==> src/rtl/mme_pkg.sv <==
// mme_pkg
//   Shared constants for the modular-exponentiation sequencer (mme_control)
//   and the sequential Montgomery multiplier it drives.
//   - N_DEF / EXP_W_DEF : default operand and exponent widths (must match the MMM unit)
//   - ST_*              : 3-bit FSM state encoding used by mme_control
//   - SEL_*             : operand-select codes for the MMM operand registers
//   Build option MME_FROM_MONT_EN (see mme_control) uses ST_CONV_ISS/ST_CONV_WAIT/SEL_CONV.
package mme_pkg;

    localparam int N_DEF     = 32;
    localparam int EXP_W_DEF = 32;

    localparam logic [2:0] ST_IDLE      = 3'd0;
    localparam logic [2:0] ST_SQ_ISS    = 3'd1;
    localparam logic [2:0] ST_SQ_WAIT   = 3'd2;
    localparam logic [2:0] ST_MUL_ISS   = 3'd3;
    localparam logic [2:0] ST_MUL_WAIT  = 3'd4;
    localparam logic [2:0] ST_CONV_ISS  = 3'd5;
    localparam logic [2:0] ST_CONV_WAIT = 3'd6;
    localparam logic [2:0] ST_FIN       = 3'd7;

    localparam logic [1:0] SEL_SQ   = 2'd0;   // A = B = acc
    localparam logic [1:0] SEL_MUL  = 2'd1;   // A = acc, B = base
    localparam logic [1:0] SEL_CONV = 2'd2;   // A = acc, B = 1

endpackage

==> src/rtl/mme_if.sv <==
// mme_if
//   Handshake/operand bundle between the MME sequencer and the MMM unit.
//   mmm_start : 1-cycle launch pulse (sequencer -> MMM)
//   mmm_a/b   : operands, stable from the launch cycle until mmm_ready
//   mmm_res   : product, valid in the mmm_ready cycle (MMM -> sequencer)
//   mmm_ready : 1-cycle completion pulse
//   modport master = sequencer side, modport slave = MMM side.
interface mme_if #(
    parameter int N = 32
);
    logic         mmm_start;
    logic [N-1:0] mmm_a;
    logic [N-1:0] mmm_b;
    logic [N-1:0] mmm_res;
    logic         mmm_ready;

    modport master (
        output mmm_start, mmm_a, mmm_b,
        input  mmm_res, mmm_ready
    );

    modport slave (
        input  mmm_start, mmm_a, mmm_b,
        output mmm_res, mmm_ready
    );
endinterface

==> src/rtl/mme_exp_sreg.sv <==
// mme_exp_sreg
//   Exponent register and bit-index down-counter for the square-and-multiply walk.
//   clk, rn  : clock, async active-low reset
//   load     : capture e_in and set index to EXP_W-1
//   dec      : step the index down by one
//   e_in     : exponent to capture
//   bit_cur  : exponent bit at the current index
//   last     : index has reached zero (terminal count)
module mme_exp_sreg
    import mme_pkg::*;
#(
    parameter int EXP_W = EXP_W_DEF
) (
    input  logic             clk,
    input  logic             rn,
    input  logic             load,
    input  logic             dec,
    input  logic [EXP_W-1:0] e_in,
    output logic             bit_cur,
    output logic             last
);
    localparam int IW = (EXP_W > 1) ? $clog2(EXP_W) : 1;

    logic [EXP_W-1:0] e_q;
    logic [IW-1:0]    idx;

    always_ff @(posedge clk or negedge rn) begin
        if (!rn) begin
            e_q <= '0;
            idx <= '0;
        end else if (load) begin
            e_q <= e_in;
            idx <= IW'(EXP_W - 1);
        end else if (dec) begin
            idx <= idx - IW'(1);
        end
    end

    assign bit_cur = e_q[idx];
    assign last    = (idx == '0);
endmodule

==> src/rtl/mme_control.sv <==
// mme_control
//   Left-to-right square-and-multiply sequencer for modular exponentiation,
//   driving a sequential Montgomery multiplier through mme_if.master.
//   clk, rn           : clock, async active-low reset (shared with the MMM)
//   start             : request pulse, ignored while busy
//   e, x_mont, one_mont : exponent, base (Montgomery form), R mod M; captured on accepted start
//   mmm               : MMM launch/operand/result handshake
//   busy              : operation in progress (cycle after accepted start .. before done)
//   done              : 1-cycle completion pulse; result valid from here to the next start
//   result            : final accumulator
//   Build option MME_FROM_MONT_EN: append MMM(acc, 1) so result leaves the Montgomery domain.
//
//   state     | meaning
//   ----------+------------------------------------------------
//   IDLE      | waiting for start
//   SQ_ISS    | launch acc*acc
//   SQ_WAIT   | wait for square result
//   MUL_ISS   | launch acc*x (exponent bit set)
//   MUL_WAIT  | wait for multiply result
//   CONV_ISS  | launch acc*1 (MME_FROM_MONT_EN only)
//   CONV_WAIT | wait for conversion result (MME_FROM_MONT_EN only)
//   FIN       | done pulse, return to IDLE
module mme_control
    import mme_pkg::*;
#(
    parameter int N     = N_DEF,
    parameter int EXP_W = EXP_W_DEF
) (
    input  logic             clk,
    input  logic             rn,
    input  logic             start,
    input  logic [EXP_W-1:0] e,
    input  logic [N-1:0]     x_mont,
    input  logic [N-1:0]     one_mont,
    mme_if.master            mmm,
    output logic             busy,
    output logic             done,
    output logic [N-1:0]     result
);
`ifdef MME_FROM_MONT_EN
    localparam logic [2:0] ST_END = ST_CONV_ISS;
`else
    localparam logic [2:0] ST_END = ST_FIN;
`endif

    logic [2:0]   state, state_nx;
    logic [N-1:0] acc, acc_nx;
    logic [N-1:0] x_reg;
    logic [N-1:0] a_q, b_q;
    logic [N-1:0] result_q;
    logic         exp_load, exp_dec, exp_bit, exp_last;
    logic         op_load;
    logic [1:0]   op_sel;

    mme_exp_sreg #(.EXP_W(EXP_W)) u_exp (
        .clk     (clk),
        .rn      (rn),
        .load    (exp_load),
        .dec     (exp_dec),
        .e_in    (e),
        .bit_cur (exp_bit),
        .last    (exp_last)
    );

    always_ff @(posedge clk or negedge rn) begin
        if (!rn) state <= ST_IDLE;
        else     state <= state_nx;
    end

    always_comb begin
        state_nx = state;
        acc_nx   = acc;
        exp_load = 1'b0;
        exp_dec  = 1'b0;
        case (state)
            ST_IDLE: begin
                if (start) begin
                    state_nx = ST_SQ_ISS;
                    acc_nx   = one_mont;
                    exp_load = 1'b1;
                end
            end
            ST_SQ_ISS: state_nx = ST_SQ_WAIT;
            ST_SQ_WAIT: begin
                if (mmm.mmm_ready) begin
                    acc_nx = mmm.mmm_res;
                    if (exp_bit) begin
                        state_nx = ST_MUL_ISS;
                    end else if (exp_last) begin
                        state_nx = ST_END;
                    end else begin
                        exp_dec  = 1'b1;
                        state_nx = ST_SQ_ISS;
                    end
                end
            end
            ST_MUL_ISS: state_nx = ST_MUL_WAIT;
            ST_MUL_WAIT: begin
                if (mmm.mmm_ready) begin
                    acc_nx = mmm.mmm_res;
                    if (exp_last) begin
                        state_nx = ST_END;
                    end else begin
                        exp_dec  = 1'b1;
                        state_nx = ST_SQ_ISS;
                    end
                end
            end
`ifdef MME_FROM_MONT_EN
            ST_CONV_ISS: state_nx = ST_CONV_WAIT;
            ST_CONV_WAIT: begin
                if (mmm.mmm_ready) begin
                    acc_nx   = mmm.mmm_res;
                    state_nx = ST_FIN;
                end
            end
`endif
            ST_FIN:  state_nx = ST_IDLE;
            default: state_nx = ST_IDLE;
        endcase
    end

    always_comb begin
        mmm.mmm_start = (state == ST_SQ_ISS) || (state == ST_MUL_ISS) || (state == ST_CONV_ISS);
        busy          = (state != ST_IDLE) && (state != ST_FIN);
        done          = (state == ST_FIN);
    end

    // Operand registers are loaded on entry to an issue state so they are
    // already valid in the mmm_start cycle and hold until the next issue.
    always_comb begin
        op_load = 1'b1;
        op_sel  = SEL_SQ;
        case (state_nx)
            ST_SQ_ISS:   op_sel = SEL_SQ;
            ST_MUL_ISS:  op_sel = SEL_MUL;
            ST_CONV_ISS: op_sel = SEL_CONV;
            default:     op_load = 1'b0;
        endcase
    end

    always_ff @(posedge clk or negedge rn) begin
        if (!rn) begin
            acc      <= '0;
            x_reg    <= '0;
            a_q      <= '0;
            b_q      <= '0;
            result_q <= '0;
        end else begin
            acc <= acc_nx;
            if (state == ST_IDLE && start) x_reg <= x_mont;
            if (op_load) begin
                a_q <= acc_nx;
                case (op_sel)
                    SEL_MUL:  b_q <= x_reg;
                    SEL_CONV: b_q <= N'(1);
                    default:  b_q <= acc_nx;
                endcase
            end
            // Load on entry to FIN so result is already valid with done.
            if (state_nx == ST_FIN) result_q <= acc_nx;
        end
    end

    assign mmm.mmm_a = a_q;
    assign mmm.mmm_b = b_q;
    assign result    = result_q;
endmodule

==> src/flat_wrapper.sv <==
// flat-port wrapper written by rule: the top's interface ports become plain ports
module mme_control_flat import mme_pkg::*;
#(
    parameter int N     = N_DEF,
    parameter int EXP_W = EXP_W_DEF
)
  (clk, rn, start, e, x_mont, one_mont, busy, done, result, mmm_mmm_start, mmm_mmm_a, mmm_mmm_b, mmm_mmm_res, mmm_mmm_ready);
  mme_if #(.N(N)) mmm_i ();
  input  logic clk;
  input  logic rn;
  input  logic start;
  input  logic [EXP_W-1:0] e;
  input  logic [N-1:0] x_mont;
  input  logic [N-1:0] one_mont;
  output logic busy;
  output logic done;
  output logic [N-1:0] result;
  output wire logic [$bits(mmm_i.mmm_start)-1:0] mmm_mmm_start;
  output wire logic [$bits(mmm_i.mmm_a)-1:0] mmm_mmm_a;
  output wire logic [$bits(mmm_i.mmm_b)-1:0] mmm_mmm_b;
  input wire logic [$bits(mmm_i.mmm_res)-1:0] mmm_mmm_res;
  input wire logic [$bits(mmm_i.mmm_ready)-1:0] mmm_mmm_ready;
  assign mmm_mmm_start = mmm_i.mmm_start;
  assign mmm_mmm_a = mmm_i.mmm_a;
  assign mmm_mmm_b = mmm_i.mmm_b;
  assign mmm_i.mmm_res = mmm_mmm_res;
  assign mmm_i.mmm_ready = mmm_mmm_ready;
  mme_control #(.N(N), .EXP_W(EXP_W)) u_core (.clk(clk), .rn(rn), .start(start), .e(e), .x_mont(x_mont), .one_mont(one_mont), .mmm(mmm_i), .busy(busy), .done(done), .result(result));
endmodule
==> config.mk <==
export PLATFORM = ihp-sg13g2
export DESIGN_NAME = mme_control_flat
export DESIGN_NICKNAME = d
export VERILOG_FILES = /design/src/rtl/mme_pkg.sv /design/src/rtl/mme_if.sv /design/src/rtl/mme_exp_sreg.sv /design/src/rtl/mme_control.sv /design/src/flat_wrapper.sv
export SDC_FILE = /design/constraint.sdc
export NUM_CORES = 1
export LEC_CHECK = 0
export ABC_AREA = 1
export BUFFER_PORTS_ARGS = -buffer_cell sg13g2_buf_2
export CAP_MARGIN = 20
export CELL_PAD_IN_SITES_DETAIL_PLACEMENT = 1
export CELL_PAD_IN_SITES_GLOBAL_PLACEMENT = 2
export CORE_MARGIN = 24
export CORE_UTILIZATION = 36
export DETAILED_ROUTE_END_ITERATION = 6
export PLACE_DENSITY = 0.82
export SYNTH_ARGS = -nofsm -noshare
export SYNTH_HDL_FRONTEND = slang
export SYNTH_SLANG_ARGS = --single-unit
==> constraint.sdc <==
create_clock -name clk -period 2.05 [get_ports clk]
set_clock_uncertainty 0.15 [all_clocks]
set_input_delay 0.41 -clock clk [delete_from_list [all_inputs] [get_ports clk]]
set_output_delay 0.41 -clock clk [all_outputs]
set_load 0.03 [all_outputs]
==> run_summary.xml, run 1 <==
<?xml version="1.0" encoding="UTF-8"?>
<metrics>
  <group name="timing">
    <metric name="maxSlewViolCount" unit="">0</metric>
    <metric name="drv_fanout" unit="">1</metric>
    <metric name="postLayoutSetupSlackWorst" unit="ps">158</metric>
    <metric name="worst_slew_margin" unit="%">89.8</metric>
    <metric name="unrepaired_setup_endpoints_after_global_routing" unit="">yes</metric>
    <metric name="timing.final.crit_share" unit="%">92.3</metric>
    <metric name="final_hold_viol_count" unit="">0</metric>
    <metric name="hold_slack" unit="ps">51.9</metric>
    <metric name="achievable-frequency" unit="MHz">529</metric>
    <metric name="report.final.setup_viol" unit="">0</metric>
    <metric name="period_needed" unit="ps">1890</metric>
    <metric name="transition_time_at_the_pin_with_the_least_slew_margin" unit="ps">255</metric>
  </group>
  <group name="final_layout">
    <metric name="area_growth_syn_to_layout" unit="%">22.9</metric>
    <metric name="stdcell_count" unit="">1382</metric>
    <metric name="nNetsFinal" unit="">1508</metric>
    <metric name="post-route-util" unit="%">45.3</metric>
    <metric name="post_route_cells_drive_above_1_share" unit="%">29.0</metric>
    <metric name="antenna-diode-count" unit="">0</metric>
  </group>
  <group name="worst_setup_path">
    <metric name="cp_slowest_stage_delay" unit="ps">200</metric>
    <metric name="cpLargestDelayFamily" unit="">buffers and inverters</metric>
    <metric name="crit_type" unit="">flop to primary output</metric>
    <metric name="path_cells" unit="">nor2_1 -&gt; nand2_1 -&gt; inv_1 -&gt; buf_1 -&gt; nor2_1 -&gt; buf_2</metric>
    <metric name="setup.worst_path.end" unit="">busy</metric>
    <metric name="crit_slowest_cell" unit="">sg13g2_dfrbpq_1</metric>
    <metric name="worst-r2r-setup-slack" unit="ps">190</metric>
    <metric name="setup.worst_path.start" unit="">u_core.state[0]$_DFF_PN0_</metric>
    <metric name="worstReg2RegEnd" unit="">u_core.mmm.mmm_a[20]$_DFFE_PN0P_</metric>
    <metric name="setup_crit_end_kind" unit="">primary output</metric>
    <metric name="critPathMaxFanout" unit="">8</metric>
    <metric name="regToRegStartpoint" unit="">u_core.u_exp.idx[2]$_DFFE_PN0P_</metric>
    <metric name="crit_path_start_kind" unit="">flop</metric>
    <metric name="cp_data_required_time" unit="ps">1490</metric>
    <metric name="cp_data_arrival_time" unit="ps">1330</metric>
    <metric name="critical_path_cell_count" unit="">6</metric>
    <metric name="ff2ff_path_depth" unit="">16</metric>
    <metric name="path_common_cell" unit="">sg13g2_nor2_1</metric>
    <metric name="cp.buffers_inverters" unit="">3</metric>
  </group>
  <group name="pwr">
    <metric name="net-switching-power" unit="W">0.00578</metric>
    <metric name="power_frac_comb" unit="%">34.8</metric>
    <metric name="internal_power" unit="W">0.0130</metric>
    <metric name="power.sequential.fraction" unit="%">46.1</metric>
    <metric name="cellLeakagePower" unit="nW">1650</metric>
    <metric name="power.clock.fraction" unit="%">19.1</metric>
    <metric name="cellPowerDensity" unit="mW/mm2">875</metric>
    <metric name="vdd_drop_max" unit="V">0.0227</metric>
    <metric name="power.total" unit="W">0.0187</metric>
    <metric name="netSwitchingFraction" unit="%">30.8</metric>
  </group>
  <group name="logic_synthesis">
    <metric name="syn-cell-area" unit="mm2">0.0174</metric>
    <metric name="yosys-top-cells-area" unit="">sg13g2_dfrbpq_1 (56%), sg13g2_nand2_1 (10%), sg13g2_mux2_1 (6.1%)</metric>
    <metric name="yosysUniqueCellTypes" unit="">24</metric>
    <metric name="synthDominantCellAreaShare" unit="%">56.2</metric>
    <metric name="synth.yosys.seq_area_share" unit="%">56.2</metric>
    <metric name="synthesis.instances" unit="">1006</metric>
    <metric name="synth_mux_area_share" unit="%">6.14</metric>
    <metric name="synthesized_area_fraction_occupied_by_ao_oa_aoi_and_oai_cells" unit="%">9.72</metric>
    <metric name="synth.cells.most_frequent" unit="">sg13g2_nand2_1 (250), sg13g2_dfrbpq_1 (200), sg13g2_inv_1 (98)</metric>
    <metric name="netlist.top_cell.by_area" unit="">sg13g2_dfrbpq_1</metric>
    <metric name="synth_simple_gate_area_share" unit="%">19.2</metric>
    <metric name="yosys_warn_count" unit="">1</metric>
    <metric name="synth_ff_type" unit="">sg13g2_dfrbpq_1</metric>
    <metric name="synth_fp_nets" unit="">1138</metric>
    <metric name="post_synth_xor_area_fraction" unit="%">0</metric>
    <metric name="synth-seq-cells" unit="">200</metric>
    <metric name="avg_synthesized_cell_area" unit="um2">17.3</metric>
    <metric name="dominant_combinational_cell_family_by_area_after_synthesis" unit="">simple AND/OR/NAND/NOR gates</metric>
    <metric name="synth.most_common_cell" unit="">sg13g2_nand2_1</metric>
  </group>
  <group name="clocking">
    <metric name="cts.htree.levels" unit="">5</metric>
    <metric name="ctsRootBufferMaster" unit="">sg13g2_buf_8</metric>
    <metric name="cts_hold_buf" unit="">0</metric>
    <metric name="tritoncts_num_sinks" unit="">200</metric>
    <metric name="cts_tree" unit="">done</metric>
    <metric name="clock_latency" unit="ps">380</metric>
    <metric name="clkTransAtPathRegs" unit="ps">30</metric>
    <metric name="numCtsBuffers" unit="">49</metric>
    <metric name="ctsLongestPathBuffers" unit="">3</metric>
  </group>
  <group name="drt">
    <metric name="post-route-drc-count" unit="">0</metric>
    <metric name="metal3WireLength" unit="um">21300</metric>
    <metric name="routed_wire_length_per_instance" unit="um">31.3</metric>
    <metric name="metal4_wirelength" unit="um">133</metric>
    <metric name="first_pass_iters" unit="">4</metric>
    <metric name="route.vias.total" unit="">7732</metric>
    <metric name="detail_route.vias_per_cell" unit="">5.59</metric>
    <metric name="dr.first_iter.drc_count" unit="">309</metric>
    <metric name="wirelength_metal2" unit="um">21800</metric>
    <metric name="postRouteAntennaNets" unit="">0</metric>
    <metric name="routed_wl" unit="um">43300</metric>
  </group>
  <group name="global_routing">
    <metric name="grt_remaining_overflow" unit="">0</metric>
    <metric name="grt_pass1_vias" unit="">8763</metric>
    <metric name="largest_net_degree_at_the_start_of_global_routing" unit="">17</metric>
    <metric name="grtUsageTotal" unit="%">7.86</metric>
    <metric name="antenna_found_initial" unit="">0</metric>
    <metric name="grt_pass1_wl" unit="um">64600</metric>
  </group>
  <group name="flow_run">
    <metric name="maxCapViolCount" unit="">0</metric>
  </group>
  <group name="worst_hold_path">
    <metric name="worstHoldPathType" unit="">input pin to flop</metric>
    <metric name="timing.hold.worst.start" unit="">e[10]</metric>
  </group>
  <group name="die">
    <metric name="initial_standard_cell_utilization_of_the_core" unit="%">36.8</metric>
    <metric name="floorplan.core_area" unit="mm2">0.0474</metric>
    <metric name="die_x" unit="um">268</metric>
    <metric name="tap_cells" unit="">0</metric>
    <metric name="fp_rows" unit="">57</metric>
    <metric name="ioPinCount" unit="">231</metric>
    <metric name="die_footprint" unit="mm2">0.0719</metric>
    <metric name="die_height" unit="um">268</metric>
  </group>
  <group name="place">
    <metric name="buffer_ports.inserted" unit="">230</metric>
    <metric name="placed_cells" unit="">1324</metric>
    <metric name="place_worst_setup_slack" unit="ps">25.0</metric>
    <metric name="replace_congestion" unit="">0.562</metric>
    <metric name="detailed_place_hpwl" unit="um">35100</metric>
  </group>
  <group name="run_status">
    <metric name="violations" unit="">fanout limit</metric>
    <metric name="status" unit="">complete, but fails checks</metric>
  </group>
</metrics>
-- how the worst min path moves through the flow --
| stage | to | slack (ps) | depth (start not counted) |
|---|---|---|---|
| finish | u_core.u_exp.e_q[10]$_DFFE_PN0P_ | 50 | 3 |
| global route | u_core.u_exp.e_q[10]$_DFFE_PN0P_ | 20 | 3 |
| floorplan | u_core.u_exp.e_q[10]$_DFFE_PN0P_ | 130 | 2 |
| global placement | u_core.result[16]$_DFFE_PN0P_ | 130 | 2 |
| detailed placement | u_core.result[6]$_DFFE_PN0P_ | 130 | 2 |
| CTS | u_core.u_exp.e_q[26]$_DFFE_PN0P_ | 30 | 3 |
-- layout by cell type (no fill, tap or decap), drive strengths merged --
cell type,netlist,layout
a21o,1,1
a21oi,65,65
a22oi,25,25
buf,60,428
dfrbpq,200,200
inv,104,112
mux2,59,59
nand2,252,252
nand2b,11,11
nand3,25,25
nor2,47,47
nor2b,66,66
nor3,1,1
o21ai,90,90
-- power by group through the flow --
stage	clock network [W]	logic [W]	registers (W)
3_5_place_dp	0	0.00659	0.00872
6_report	0.00357	0.00653	0.00864
4_1_cts	0.00362	0.00663	0.00868
2_1_floorplan	0	0.00395	0.00925
5_1_grt	0.00380	0.00728	0.00880
3_3_place_gp	0	0.00645	0.00870
-- cell type report --
| class | count | area (um2) |
|---|---|---|
| inverter | 104 | 588 |
| multi-input combinational | 642 | 6120 |
| timing repair buffer | 379 | 3380 |
| clock buffer | 49 | 1500 |
| sequential | 200 | 9800 |
| fill | 3223 | 25900 |
| clock inverter | 8 | 43.5 |
-- routing by layer --
layer | track usage [%] | share of wire [%]
Metal2 | 17.8 | 50
Metal4 | 0 | 0.31
Metal5 | 0 | 0.016
Metal3 | 13.9 | 49
-- worst min-delay path, cell delays in order --
cell	delay, ps
sg13g2_buf_2	60
sg13g2_nand2_1	40
sg13g2_o21ai_1	40
-- cells by family (layout without fill, tap and decap cells) --
logic type,after synthesis,in the layout
AOI/OAI and AO/OA,181,181
DFF,200,200
muxes,59,59
buffers and inverters,164,540
and+or+nand+nor,402,402
-- per-stage QoR --
step	area, um2	setup TNS (ps)
2_1_floorplan	17400	0
3_3_place_gp	19800	0
4_1_cts	21400	0
6_report	21400	0
3_5_place_dp	19800	0
5_1_grt	21400	-7.78
-- what timing repair did --
| action | 4_1_cts | 5_1_grt |
|---|---|---|
| endpoints found under the setup margin | 0 | 63 |
| gates resized for setup | 0 | 19 |
| setup buffers | 0 | 1 |
Note: power is estimated with default switching activity, not from simulation.
==> run 2: changes to the inputs <==
--- a/config.mk
+++ b/config.mk
@@ -11,9 +11,9 @@
 export CELL_PAD_IN_SITES_DETAIL_PLACEMENT = 1
 export CELL_PAD_IN_SITES_GLOBAL_PLACEMENT = 2
 export CORE_MARGIN = 24
-export CORE_UTILIZATION = 36
+export CORE_UTILIZATION = 33
 export DETAILED_ROUTE_END_ITERATION = 6
-export PLACE_DENSITY = 0.82
+export PLACE_DENSITY = 0.79
 export SYNTH_ARGS = -nofsm -noshare
 export SYNTH_HDL_FRONTEND = slang
 export SYNTH_SLANG_ARGS = --single-unit
==> constraint.sdc (replaced) <==
create_clock -name clk -period 1.7 [get_ports clk]
set_clock_uncertainty 0.15 [all_clocks]
set_input_delay 0.34 -clock clk [delete_from_list [all_inputs] [get_ports clk]]
set_output_delay 0.34 -clock clk [all_outputs]
set_load 0.03 [all_outputs]
==> run 2 against run 1 <==
Against the previous run: the run ends with fanout limit, setup timing unresolved; routed wire length rose by 7.6%; count of clock-buffer cells in the layout did not move; critical path depth rose by 9; register-to-register slack got worse by 260 ps; worst setup slack got worse by 230 ps; critical path type is now flop to flop; highest routed layer is now Metal4.
==> run_summary.xml, run 2 (synthesized netlist as in run 1, its figures left out) <==
<?xml version="1.0" encoding="UTF-8"?>
<metrics>
  <group name="flow_run">
    <metric name="maxCapViolCount" unit="">0</metric>
  </group>
  <group name="worst_setup_path">
    <metric name="cpLargestDelayFamily" unit="">simple AND/OR/NAND/NOR gates</metric>
    <metric name="ff2ff_path_depth" unit="">15</metric>
    <metric name="worstReg2RegEnd" unit="">u_core.result[4]$_DFFE_PN0P_</metric>
    <metric name="crit_type" unit="">flop to flop</metric>
    <metric name="regToRegStartpoint" unit="">u_core.u_exp.idx[1]$_DFFE_PN0P_</metric>
    <metric name="cp_data_required_time" unit="ps">1780</metric>
    <metric name="critical_path_cell_count" unit="">15</metric>
    <metric name="path_common_cell" unit="">sg13g2_nand3_1</metric>
    <metric name="setup.worst_path.end" unit="">u_core.result[4]$_DFFE_PN0P_</metric>
    <metric name="critPathMaxFanout" unit="">8</metric>
    <metric name="setup_crit_end_kind" unit="">flop</metric>
    <metric name="cp.buffers_inverters" unit="">6</metric>
    <metric name="cp_data_arrival_time" unit="ps">1850</metric>
    <metric name="crit_slowest_cell" unit="">sg13g2_dfrbpq_2</metric>
    <metric name="worst-r2r-setup-slack" unit="ps">-70</metric>
    <metric name="cp_slowest_stage_delay" unit="ps">250</metric>
    <metric name="path_cells" unit="">inv_4 -&gt; buf_8 -&gt; nand3_1 -&gt; nand3_1 -&gt; nand3_1 -&gt; nand3_1 -&gt; nand3_1 -&gt; nand2_1 -&gt; nand2_2 -&gt; buf_2 -&gt; nand3_1 -&gt; buf_4 -&gt; buf_16 -&gt; buf_8 -&gt; o21ai_1</metric>
    <metric name="crit_path_start_kind" unit="">flop</metric>
    <metric name="setup.worst_path.start" unit="">u_core.u_exp.idx[1]$_DFFE_PN0P_</metric>
  </group>
  <group name="die">
    <metric name="die_height" unit="um">278</metric>
    <metric name="die_x" unit="um">278</metric>
    <metric name="die_footprint" unit="mm2">0.0772</metric>
    <metric name="initial_standard_cell_utilization_of_the_core" unit="%">33.5</metric>
    <metric name="ioPinCount" unit="">231</metric>
    <metric name="tap_cells" unit="">0</metric>
    <metric name="floorplan.core_area" unit="mm2">0.0520</metric>
    <metric name="fp_rows" unit="">60</metric>
  </group>
  <group name="pwr">
    <metric name="power.sequential.fraction" unit="%">41.4</metric>
    <metric name="power.clock.fraction" unit="%">17.2</metric>
    <metric name="power_frac_comb" unit="%">41.4</metric>
    <metric name="internal_power" unit="W">0.0176</metric>
    <metric name="cellLeakagePower" unit="nW">1790</metric>
    <metric name="net-switching-power" unit="W">0.00775</metric>
    <metric name="cellPowerDensity" unit="mW/mm2">1030</metric>
    <metric name="vdd_drop_max" unit="V">0.0156</metric>
    <metric name="netSwitchingFraction" unit="%">30.5</metric>
  </group>
  <group name="global_routing">
    <metric name="grtUsageTotal" unit="%">7.81</metric>
    <metric name="grt_pass1_vias" unit="">9208</metric>
    <metric name="grt_remaining_overflow" unit="">0</metric>
    <metric name="largest_net_degree_at_the_start_of_global_routing" unit="">17</metric>
    <metric name="antenna_found_initial" unit="">0</metric>
    <metric name="grt_pass1_wl" unit="um">68300</metric>
  </group>
  <group name="place">
    <metric name="detailed_place_hpwl" unit="um">36600</metric>
    <metric name="replace_congestion" unit="">0.548</metric>
    <metric name="placed_cells" unit="">1370</metric>
    <metric name="buffer_ports.inserted" unit="">230</metric>
    <metric name="place_worst_setup_slack" unit="ps">-322</metric>
    <metric name="dpl-instance-area" unit="mm2">0.0207</metric>
  </group>
  <group name="clocking">
    <metric name="cts_tree" unit="">done</metric>
    <metric name="cts.htree.levels" unit="">5</metric>
    <metric name="tritoncts_num_sinks" unit="">200</metric>
    <metric name="ctsLongestPathBuffers" unit="">3</metric>
    <metric name="clkTransAtPathRegs" unit="ps">30</metric>
    <metric name="numCtsBuffers" unit="">49</metric>
    <metric name="ctsRootBufferMaster" unit="">sg13g2_buf_8</metric>
    <metric name="clock_latency" unit="ps">380</metric>
  </group>
  <group name="timing">
    <metric name="period_needed" unit="ps">1770</metric>
    <metric name="final_hold_viol_count" unit="">0</metric>
    <metric name="postLayoutSetupSlackWorst" unit="ps">-72.0</metric>
    <metric name="report.final.setup_viol" unit="">71</metric>
    <metric name="transition_time_at_the_pin_with_the_least_slew_margin" unit="ps">241</metric>
    <metric name="worst_slew_margin" unit="%">90.4</metric>
    <metric name="hold_slack" unit="ps">24.9</metric>
    <metric name="unrepaired_setup_endpoints_after_global_routing" unit="">yes</metric>
    <metric name="maxSlewViolCount" unit="">0</metric>
    <metric name="achievable-frequency" unit="MHz">564</metric>
    <metric name="drv_fanout" unit="">1</metric>
    <metric name="timing.final.crit_share" unit="%">104</metric>
  </group>
  <group name="final_layout">
    <metric name="antenna-diode-count" unit="">0</metric>
    <metric name="commonest_non_fill_non_tap_cells_in_the_layout" unit="">sg13g2_buf_2 (271), sg13g2_dfrbpq_1 (198), sg13g2_nand2_1 (197)</metric>
    <metric name="mostFrequentLayoutCell" unit="">sg13g2_buf_2</metric>
    <metric name="area_growth_syn_to_layout" unit="%">41.8</metric>
    <metric name="stdcell_count" unit="">1508</metric>
    <metric name="post_route_cells_drive_above_1_share" unit="%">36.2</metric>
    <metric name="nNetsFinal" unit="">1634</metric>
    <metric name="final_design_area_no_fill" unit="mm2">0.0247</metric>
  </group>
  <group name="drt">
    <metric name="detail_route.vias_per_cell" unit="">5.44</metric>
    <metric name="wirelength_metal2" unit="um">23200</metric>
    <metric name="metal4_wirelength" unit="um">380</metric>
    <metric name="metal3WireLength" unit="um">23000</metric>
    <metric name="dr.first_iter.drc_count" unit="">292</metric>
    <metric name="routed_wire_length_per_instance" unit="um">30.9</metric>
    <metric name="post-route-drc-count" unit="">0</metric>
    <metric name="first_pass_iters" unit="">4</metric>
    <metric name="routed_wl" unit="um">46500</metric>
    <metric name="route.vias.total" unit="">8203</metric>
    <metric name="postRouteAntennaNets" unit="">0</metric>
  </group>
  <group name="run_status">
    <metric name="status" unit="">complete, but fails checks</metric>
    <metric name="violations" unit="">fanout limit, setup timing</metric>
  </group>
  <group name="worst_hold_path">
    <metric name="worstHoldPathType" unit="">input pin to flop</metric>
  </group>
</metrics>
[run 2: layer usage]
layer,part of all wire (%),track usage [%],vias up
Metal3,49,14.1,56
Metal1,-,-,4389
Metal5,0,0,-
Metal4,0.82,0.0167,0
Metal2,50,17.4,3758
[run 2: power by group through the flow]
stage / Combinational (W) / Clock (W) / Sequential, W
finish: 0.0105 / 0.00436 / 0.0105
floorplan: 0.00476 / 0 / 0.0111
global route: 0.0115 / 0.00462 / 0.0107
CTS: 0.00940 / 0.00441 / 0.0105
detailed placement: 0.00905 / 0 / 0.0105
global placement: 0.00886 / 0 / 0.0105
[run 2: worst reg2reg max path, delay by kind of cell (launching register included)]
| family | cells | stage delay (ps) |
|---|---|---|
| flip-flops | 1 | 250 |
| AO/OA/AOI/OAI | 1 | 130 |
| AND/OR/NAND/NOR | 8 | 570 |
| buffers and inverters | 6 | 520 |
[run 2: area by class of cell]
cell class / instances / area [um2]
fillers: 3462 / 27300
flip-flops and latches: 200 / 9800
multi-input cells: 642 / 6410
repair buffers: 505 / 6380
clock buffers: 49 / 1500
inverters: 104 / 595
clock inverters: 8 / 43.5
[run 2: worst min path at each step]
stage / from / endpoint / depth (start not counted) / slack [ps]
after floorplan: u_core.u_exp.e_q[10]$_DFFE_PN0P_ / u_core.u_exp.e_q[10]$_DFFE_PN0P_ / 2 / 130
after global placement: u_core.result[23]$_DFFE_PN0P_ / u_core.result[23]$_DFFE_PN0P_ / 2 / 130
after detailed placement: u_core.result[28]$_DFFE_PN0P_ / u_core.result[28]$_DFFE_PN0P_ / 2 / 130
after CTS: e[29] / u_core.u_exp.e_q[29]$_DFFE_PN0P_ / 2 / 0.2
after global routing: e[16] / u_core.u_exp.e_q[16]$_DFFE_PN0P_ / 2 / 2
final: e[16] / u_core.u_exp.e_q[16]$_DFFE_PN0P_ / 2 / 20
[run 2: repair_timing]
action / 4_1_cts / 5_1_grt
gates cloned: 0 / 0
hold buffers: 55 / 7
hold endpoints to repair: 55 / 7
resized for setup: 28 / 136
pin swaps: 5 / 9
setup endpoints to repair: 123 / 132
setup buffers: 11 / 9
[run 2: stage by stage]
stage	TNS [ps]	util, %	total power [W]
after floorplan	0	-	0.0159
after global placement	-8500	39.8	0.0194
after detailed placement	-14220	39.9	0.0196
after CTS	-381	45.1	0.0243
after global routing	-11540	47.5	0.0268
final	-1060	47.5	0.0254
